$ cat src/rtl/instr_prefetch_buffer_if.sv
// ============================================================================
// Module : instr_prefetch_buffer_if
// Brief  : Memory-side and IF-stage-side signals of the instruction prefetch buffer.
// Rev    : 1.0 - initial release
// ============================================================================
`default_nettype none

interface instr_prefetch_buffer_if #(
  parameter int ADDR_W = 32,
  parameter int DATA_W = 32
);
  logic              imem_req;
  logic [ADDR_W-1:0] imem_addr;
  logic              imem_rvalid;
  logic [DATA_W-1:0] imem_rdata;
  logic              redirect;
  logic [ADDR_W-1:0] redirect_pc;
  logic              if_ready;
  logic              if_valid;
  logic [ADDR_W-1:0] if_pc;
  logic [DATA_W-1:0] if_instr;

  // The prefetch buffer itself.
  modport master (
    output imem_req, imem_addr, if_valid, if_pc, if_instr,
    input  imem_rvalid, imem_rdata, redirect, redirect_pc, if_ready
  );

  // Memory plus core environment.
  modport slave (
    input  imem_req, imem_addr, if_valid, if_pc, if_instr,
    output imem_rvalid, imem_rdata, redirect, redirect_pc, if_ready
  );
endinterface

`default_nettype wire

$ cat src/rtl/instr_prefetch_buffer.sv
// ============================================================================
// Module : instr_prefetch_buffer
// Brief  : Sequential instruction prefetch FIFO with redirect flush, one fetch
//          in flight. Optional same-cycle bypass when built with PF_BYPASS_EN.
// Rev    : 1.0 - initial release
// ============================================================================
`default_nettype none

module instr_prefetch_buffer #(
  parameter int                DEPTH    = 4,
  parameter int                ADDR_W   = 32,
  parameter int                DATA_W   = 32,
  parameter logic [ADDR_W-1:0] RESET_PC = '0
) (
  input  logic                      clk,
  input  logic                      rst,
  instr_prefetch_buffer_if.master   bus
);

  localparam int               PTR_W     = $clog2(DEPTH);
  localparam int               CNT_W     = PTR_W + 1;
  localparam logic [CNT_W-1:0] DEPTH_CNT = CNT_W'(DEPTH);

  typedef enum logic [1:0] {
    ST_RUN     = 2'd0,
    ST_WAIT    = 2'd1,
    ST_DISCARD = 2'd2
  } state_t;

  state_t            state_q, state_d;
  logic [ADDR_W-1:0] fetch_pc_q, fetch_pc_d;
  logic [CNT_W-1:0]  count_q, count_d;
  logic [PTR_W-1:0]  rd_ptr_q, rd_ptr_d;
  logic [PTR_W-1:0]  wr_ptr_q, wr_ptr_d;
  logic [ADDR_W-1:0] pc_mem_q    [DEPTH];
  logic [ADDR_W-1:0] pc_mem_d    [DEPTH];
  logic [DATA_W-1:0] instr_mem_q [DEPTH];
  logic [DATA_W-1:0] instr_mem_d [DEPTH];

  logic fifo_empty;
  logic resp_keep;
  logic bypass;
  logic bypass_take;
  logic push;
  logic pop;
  logic req;

  always_comb begin
    fifo_empty = (count_q == '0);
    resp_keep  = (state_q == ST_WAIT) && bus.imem_rvalid && !bus.redirect;
`ifdef PF_BYPASS_EN
    bypass      = resp_keep && fifo_empty;
    bypass_take = bypass && bus.if_ready;
`else
    bypass      = 1'b0;
    bypass_take = 1'b0;
`endif
    push = resp_keep && !bypass_take;
    pop  = !fifo_empty && bus.if_ready && !bus.redirect;
    // A request reserves a slot, so count plus in-flight never exceeds DEPTH.
    req  = rst && (state_q == ST_RUN) && !bus.redirect && (count_q < DEPTH_CNT);
  end

  always_comb begin
    state_d     = state_q;
    fetch_pc_d  = fetch_pc_q;
    count_d     = count_q;
    rd_ptr_d    = rd_ptr_q;
    wr_ptr_d    = wr_ptr_q;
    pc_mem_d    = pc_mem_q;
    instr_mem_d = instr_mem_q;

    case (state_q)
      ST_RUN: begin
        if (req) state_d = ST_WAIT;
      end
      ST_WAIT: begin
        if (bus.redirect) begin
          state_d = bus.imem_rvalid ? ST_RUN : ST_DISCARD;
        end else if (bus.imem_rvalid) begin
          state_d    = ST_RUN;
          fetch_pc_d = fetch_pc_q + ADDR_W'(4);
        end
      end
      ST_DISCARD: begin
        if (bus.imem_rvalid) state_d = ST_RUN;
      end
      default: state_d = ST_RUN;
    endcase

    if (bus.redirect) begin
      count_d    = '0;
      rd_ptr_d   = '0;
      wr_ptr_d   = '0;
      fetch_pc_d = {bus.redirect_pc[ADDR_W-1:2], 2'b00};
    end else begin
      if (push) begin
        pc_mem_d[wr_ptr_q]    = fetch_pc_q;
        instr_mem_d[wr_ptr_q] = bus.imem_rdata;
        wr_ptr_d              = wr_ptr_q + PTR_W'(1);
      end
      if (pop) rd_ptr_d = rd_ptr_q + PTR_W'(1);
      case ({push, pop})
        2'b10:   count_d = count_q + CNT_W'(1);
        2'b01:   count_d = count_q - CNT_W'(1);
        default: count_d = count_q;
      endcase
    end
  end

  always_ff @(posedge clk or negedge rst) begin
    if (!rst) begin
      state_q    <= ST_RUN;
      fetch_pc_q <= RESET_PC;
      count_q    <= '0;
      rd_ptr_q   <= '0;
      wr_ptr_q   <= '0;
      for (int i = 0; i < DEPTH; i++) begin
        pc_mem_q[i]    <= '0;
        instr_mem_q[i] <= '0;
      end
    end else begin
      state_q     <= state_d;
      fetch_pc_q  <= fetch_pc_d;
      count_q     <= count_d;
      rd_ptr_q    <= rd_ptr_d;
      wr_ptr_q    <= wr_ptr_d;
      pc_mem_q    <= pc_mem_d;
      instr_mem_q <= instr_mem_d;
    end
  end

  always_comb begin
    bus.imem_req  = req;
    bus.imem_addr = fetch_pc_q;
    bus.if_valid  = !fifo_empty || bypass;
    if (!fifo_empty) begin
      bus.if_pc    = pc_mem_q[rd_ptr_q];
      bus.if_instr = instr_mem_q[rd_ptr_q];
    end else if (bypass) begin
      bus.if_pc    = fetch_pc_q;
      bus.if_instr = bus.imem_rdata;
    end else begin
      bus.if_pc    = '0;
      bus.if_instr = '0;
    end
  end

endmodule

`default_nettype wire

$ cat src/flat_wrapper.sv
// flat-port wrapper written by rule: the top's interface ports become plain ports
module instr_prefetch_buffer_flat 
#(
  parameter int                DEPTH    = 4,
  parameter int                ADDR_W   = 32,
  parameter int                DATA_W   = 32,
  parameter logic [ADDR_W-1:0] RESET_PC = '0
)
  (clk, rst, bus_imem_req, bus_imem_addr, bus_if_valid, bus_if_pc, bus_if_instr, bus_imem_rvalid, bus_imem_rdata, bus_redirect, bus_redirect_pc, bus_if_ready);
  instr_prefetch_buffer_if #(.ADDR_W(ADDR_W), .DATA_W(DATA_W)) bus_i ();
  input  logic clk;
  input  logic rst;
  output wire logic [$bits(bus_i.imem_req)-1:0] bus_imem_req;
  output wire logic [$bits(bus_i.imem_addr)-1:0] bus_imem_addr;
  output wire logic [$bits(bus_i.if_valid)-1:0] bus_if_valid;
  output wire logic [$bits(bus_i.if_pc)-1:0] bus_if_pc;
  output wire logic [$bits(bus_i.if_instr)-1:0] bus_if_instr;
  input wire logic [$bits(bus_i.imem_rvalid)-1:0] bus_imem_rvalid;
  input wire logic [$bits(bus_i.imem_rdata)-1:0] bus_imem_rdata;
  input wire logic [$bits(bus_i.redirect)-1:0] bus_redirect;
  input wire logic [$bits(bus_i.redirect_pc)-1:0] bus_redirect_pc;
  input wire logic [$bits(bus_i.if_ready)-1:0] bus_if_ready;
  assign bus_imem_req = bus_i.imem_req;
  assign bus_imem_addr = bus_i.imem_addr;
  assign bus_if_valid = bus_i.if_valid;
  assign bus_if_pc = bus_i.if_pc;
  assign bus_if_instr = bus_i.if_instr;
  assign bus_i.imem_rvalid = bus_imem_rvalid;
  assign bus_i.imem_rdata = bus_imem_rdata;
  assign bus_i.redirect = bus_redirect;
  assign bus_i.redirect_pc = bus_redirect_pc;
  assign bus_i.if_ready = bus_if_ready;
  instr_prefetch_buffer #(.DEPTH(DEPTH), .ADDR_W(ADDR_W), .DATA_W(DATA_W), .RESET_PC(RESET_PC)) u_core (.clk(clk), .rst(rst), .bus(bus_i));
endmodule
$ cat config.mk
export PLATFORM = ihp-sg13g2
export DESIGN_NAME = instr_prefetch_buffer_flat
export DESIGN_NICKNAME = d
export VERILOG_FILES = /design/src/rtl/instr_prefetch_buffer_if.sv /design/src/rtl/instr_prefetch_buffer.sv /design/src/flat_wrapper.sv
export SDC_FILE = /design/constraint.sdc
export NUM_CORES = 1
export LEC_CHECK = 0
export BUFFER_PORTS_ARGS = -buffer_cell sg13g2_buf_2
export CAP_MARGIN = 10
export CORE_ASPECT_RATIO = 0.8
export CORE_MARGIN = 20
export CORE_UTILIZATION = 50
export DETAILED_ROUTE_END_ITERATION = 10
export HOLD_SLACK_MARGIN = 0.05
export PLACE_DENSITY = 0.72
export SYNTH_ARGS = -nofsm -noshare
export SYNTH_HDL_FRONTEND = slang
export SYNTH_SLANG_ARGS = --single-unit
$ cat constraint.sdc
create_clock -name clk -period 2.4 [get_ports clk]
set_clock_uncertainty 0.15 [all_clocks]
set_input_delay 0.48 -clock clk [delete_from_list [all_inputs] [get_ports clk]]
set_output_delay 0.48 -clock clk [all_outputs]
set_load 0.01 [all_outputs]
==> impl_metrics.ini <==
[cells_and_area]
multiInputGateArea_sq_um = 9270
regArea_sq_um = 14100
fin_util_pct = 59.3
final_cell_area_sq_um = 28100
antenna_cells = 0
layout.nets = 1282
fillers = 2254
syn_to_final_growth_pct = 15.8
drive_gt1_share_pct = 19.7

[synth]
ys.flop_type = dfrbpq_1
syn_area_per_cell_sq_um = 25.7
yosysSeqAreaShare_pct = 57.8
postSynthCellCount = 944
ys_seq_elements = 287
synth_area_sq_um = 24300
netlist-cell-type-count = 31
ys_warn_count = 1

[setup_path]
crit_path_top_delay_cell = dfrbpq_1
worst_r2r_path_depth = 6
slowest_delay_ps = 360
path_cells = buf_8 -> buf_1 -> mux4_1 -> and2_1 -> buf_2
cp_max_fo = 8
worstSetupEndpointType = primary output
critical_path_arrival_ps = 1610
cp.required_ps = 1770
path_class = reg -> out
start_kind = register

[routing]
ant_nets = 0
vias = 8026
vias_per_cell = 6.60
dr_wl_metal3_mm = 20.6
first_pass_iters = 4
drc_errors = 0
wl_metal4_um = 237
routed_wl_mm = 43.7
drt_iter0_drc = 234
metal2_length_mm = 22.8
avgRoutedWirePerCell_um = 35.9

[sta]
setup_viol = 0
setup_tns_ps = 0
tightest_slew_ps = 435
drv_fanout = 0
slew_headroom_pct = 82.7
slew_viol_final = 0
rsz0062_at_grt = false
fin_crit_sh_pct = 93.2
period_needed_ps = 2240
clock.fmax_mhz = 447
setup_ws_ps = 163
hold_violations = 0

[clocking]
postCtsSetupBuffers = 0
cts_max_level = 3
hold_buffers = 0
cts-resized-gates = 0
cts_sinks = 287
clk_root_buffer_cell = buf_8
clkSlewWorstSetupHoldPaths_ps = 20
clock_path_buffers = 3
clkLatencyLatePin_ps = 310
cts_buffers = 45
cts_tree = built

[global_route]
grt_overflow = 0
grt_pass1_wl_mm = 66.8
grt_start_max_net_pins = 9
gr-usage-metal4_pct = 0
antenna_found_initial = 0
grt-busiest-layer = Metal2
metal3_usage_pct = 14.5
use_metal2_pct = 19.9
grt_pass1_vias = 9215
grt_use_total_pct = 8.45

[placement]
placed_area_sq_um = 26100
gp_congestion = 0.513
dp_hpwl_mm = 33.3
numPortBuffers = 160
place_ws_ps = 162

[min_path]
hp-class = reg -> reg
hold_depth = 1

[pwr]
power_density_nw_per_um2 = 465
power.total_mw = 13.1
peakVddDrop_mv = 6.97
power.leakage_nw = 1420

[die]
die_w_um = 286
fp.dieH_um = 237
fp-row-count = 51
io_pins = 167
initial_core_util_pct = 51.2
die_area_sq_um = 68000
core_sq_um = 47500
num_tap_cells = 0

[outcome]
status = finished clean

[job]
cap_violations = 0
[final timing paths]
check	start	end	slack (ps)
max	u_core.rd_ptr_q[0]	bus_if_pc[26]	160
min	u_core.pc_mem_q[104]	u_core.pc_mem_q[104]	160
max reg2reg	u_core.state_q[1]	u_core.instr_mem_q[100]	530
min reg2reg	u_core.pc_mem_q[104]	u_core.pc_mem_q[104]	160
max in group asynchronous	rst	u_core.pc_mem_q[45]	1100
min in group asynchronous	rst	u_core.instr_mem_q[72]	330
[logic make-up after synthesis]
kind of cell,share of synthesized area [%]
other,0.0299
flip-flops,57.8
AND/OR/NAND/NOR,6.34
XOR/XNOR,2.15
multiplexers,28.3
buffers and inverters,3.99
AO/OA/AOI/OAI,1.34
[cells in the final DEF, fill, tap and decap left out]
master	n
dfrbpq_1	287
mux2_1	249
buf_2	181
buf_1	131
and2_1	70
mux4_1	62
buf_16	40
nand2_1	33
o21ai_1	29
xor2_1	24
nand4_1	18
xnor2_1	12
nand3_1	12
buf_8	12
inv_1	9
nor2_1	9
nor4_1	7
a21oi_1	4
nor2b_1	4
tielo	4
and4_1	3
buf_4	3
a21o_1	2
nor4_2	2
nor3_1	2
or3_1	1
nand3b_1	1
nand2_2	1
nor2_2	1
or2_1	1
nand2b_1	1
and3_1	1
[cell usage after synthesis (all sizes together), types with 2 or more instances]
| cell type | number | area [sq um] |
|---|---|---|
| inv | 8 | 43.5 |
| dfrbpq | 287 | 14100 |
| a21o | 2 | 25.4 |
| buf | 99 | 925 |
| xor2 | 24 | 348 |
| and2 | 70 | 635 |
| o21ai | 29 | 263 |
| nand3 | 12 | 109 |
| nand2 | 34 | 250 |
| a21oi | 4 | 36.3 |
| nor4 | 9 | 120 |
| nand4 | 18 | 196 |
| and4 | 3 | 43.5 |
| mux4 | 62 | 2360 |
| xnor2 | 12 | 174 |
| mux2 | 249 | 4520 |
| nor2b | 4 | 36.3 |
| nor3 | 2 | 18.1 |
| nor2 | 10 | 76.2 |
[sequential cells by signal (all words and copies together) (netlist names)]
register	cells
u_core.bus.imem_addr	30
u_core.state_q	2
u_core.rd_ptr_q	2
u_core.count_q	3
u_core.wr_ptr_q	2
u_core.pc_mem_q	120
u_core.instr_mem_q	128
[metal layers]
metal / vias up / part of all wire, %
Metal2: 3768 / 52
Metal5: - / 0
Metal1: 4212 / -
Metal3: 46 / 47
Metal4: 0 / 0.54
[report_power, final]
group          internal [mW]  switching [mW]  total (mW)
registers               7.32           0.251        7.57
logic                  0.904           0.547        1.45
clock network           2.69            1.37        4.06
[worst max-delay path, delay by kind of cell, from the launching register on]
kind	cells	cell delay [ps]
simple gates	1	90
mux	1	330
buf+inv	3	520
flops	1	360
[metrics by stage]
stage | std cells | hold slack (ps)
2_1_floorplan | 947 | 147
3_3_place_gp | 1166 | 157
3_5_place_dp | 1166 | 159
4_1_cts | 1216 | 158
5_1_grt | 1216 | 150
6_report | 1216 | 163
[cell type report]
| cell class | instances | area share, % |
|---|---|---|
| clock buffers | 49 | 7.20 |
| repair buffers | 318 | 9.62 |
| multi-input cells | 549 | 32.9 |
| clock inverters | 1 | 0.0193 |
| inverters | 8 | 0.155 |
| flip-flops and latches | 287 | 50.0 |
| tie cells | 4 | 0.103 |
No activity file was read; power rests on OpenSTA's default activity.
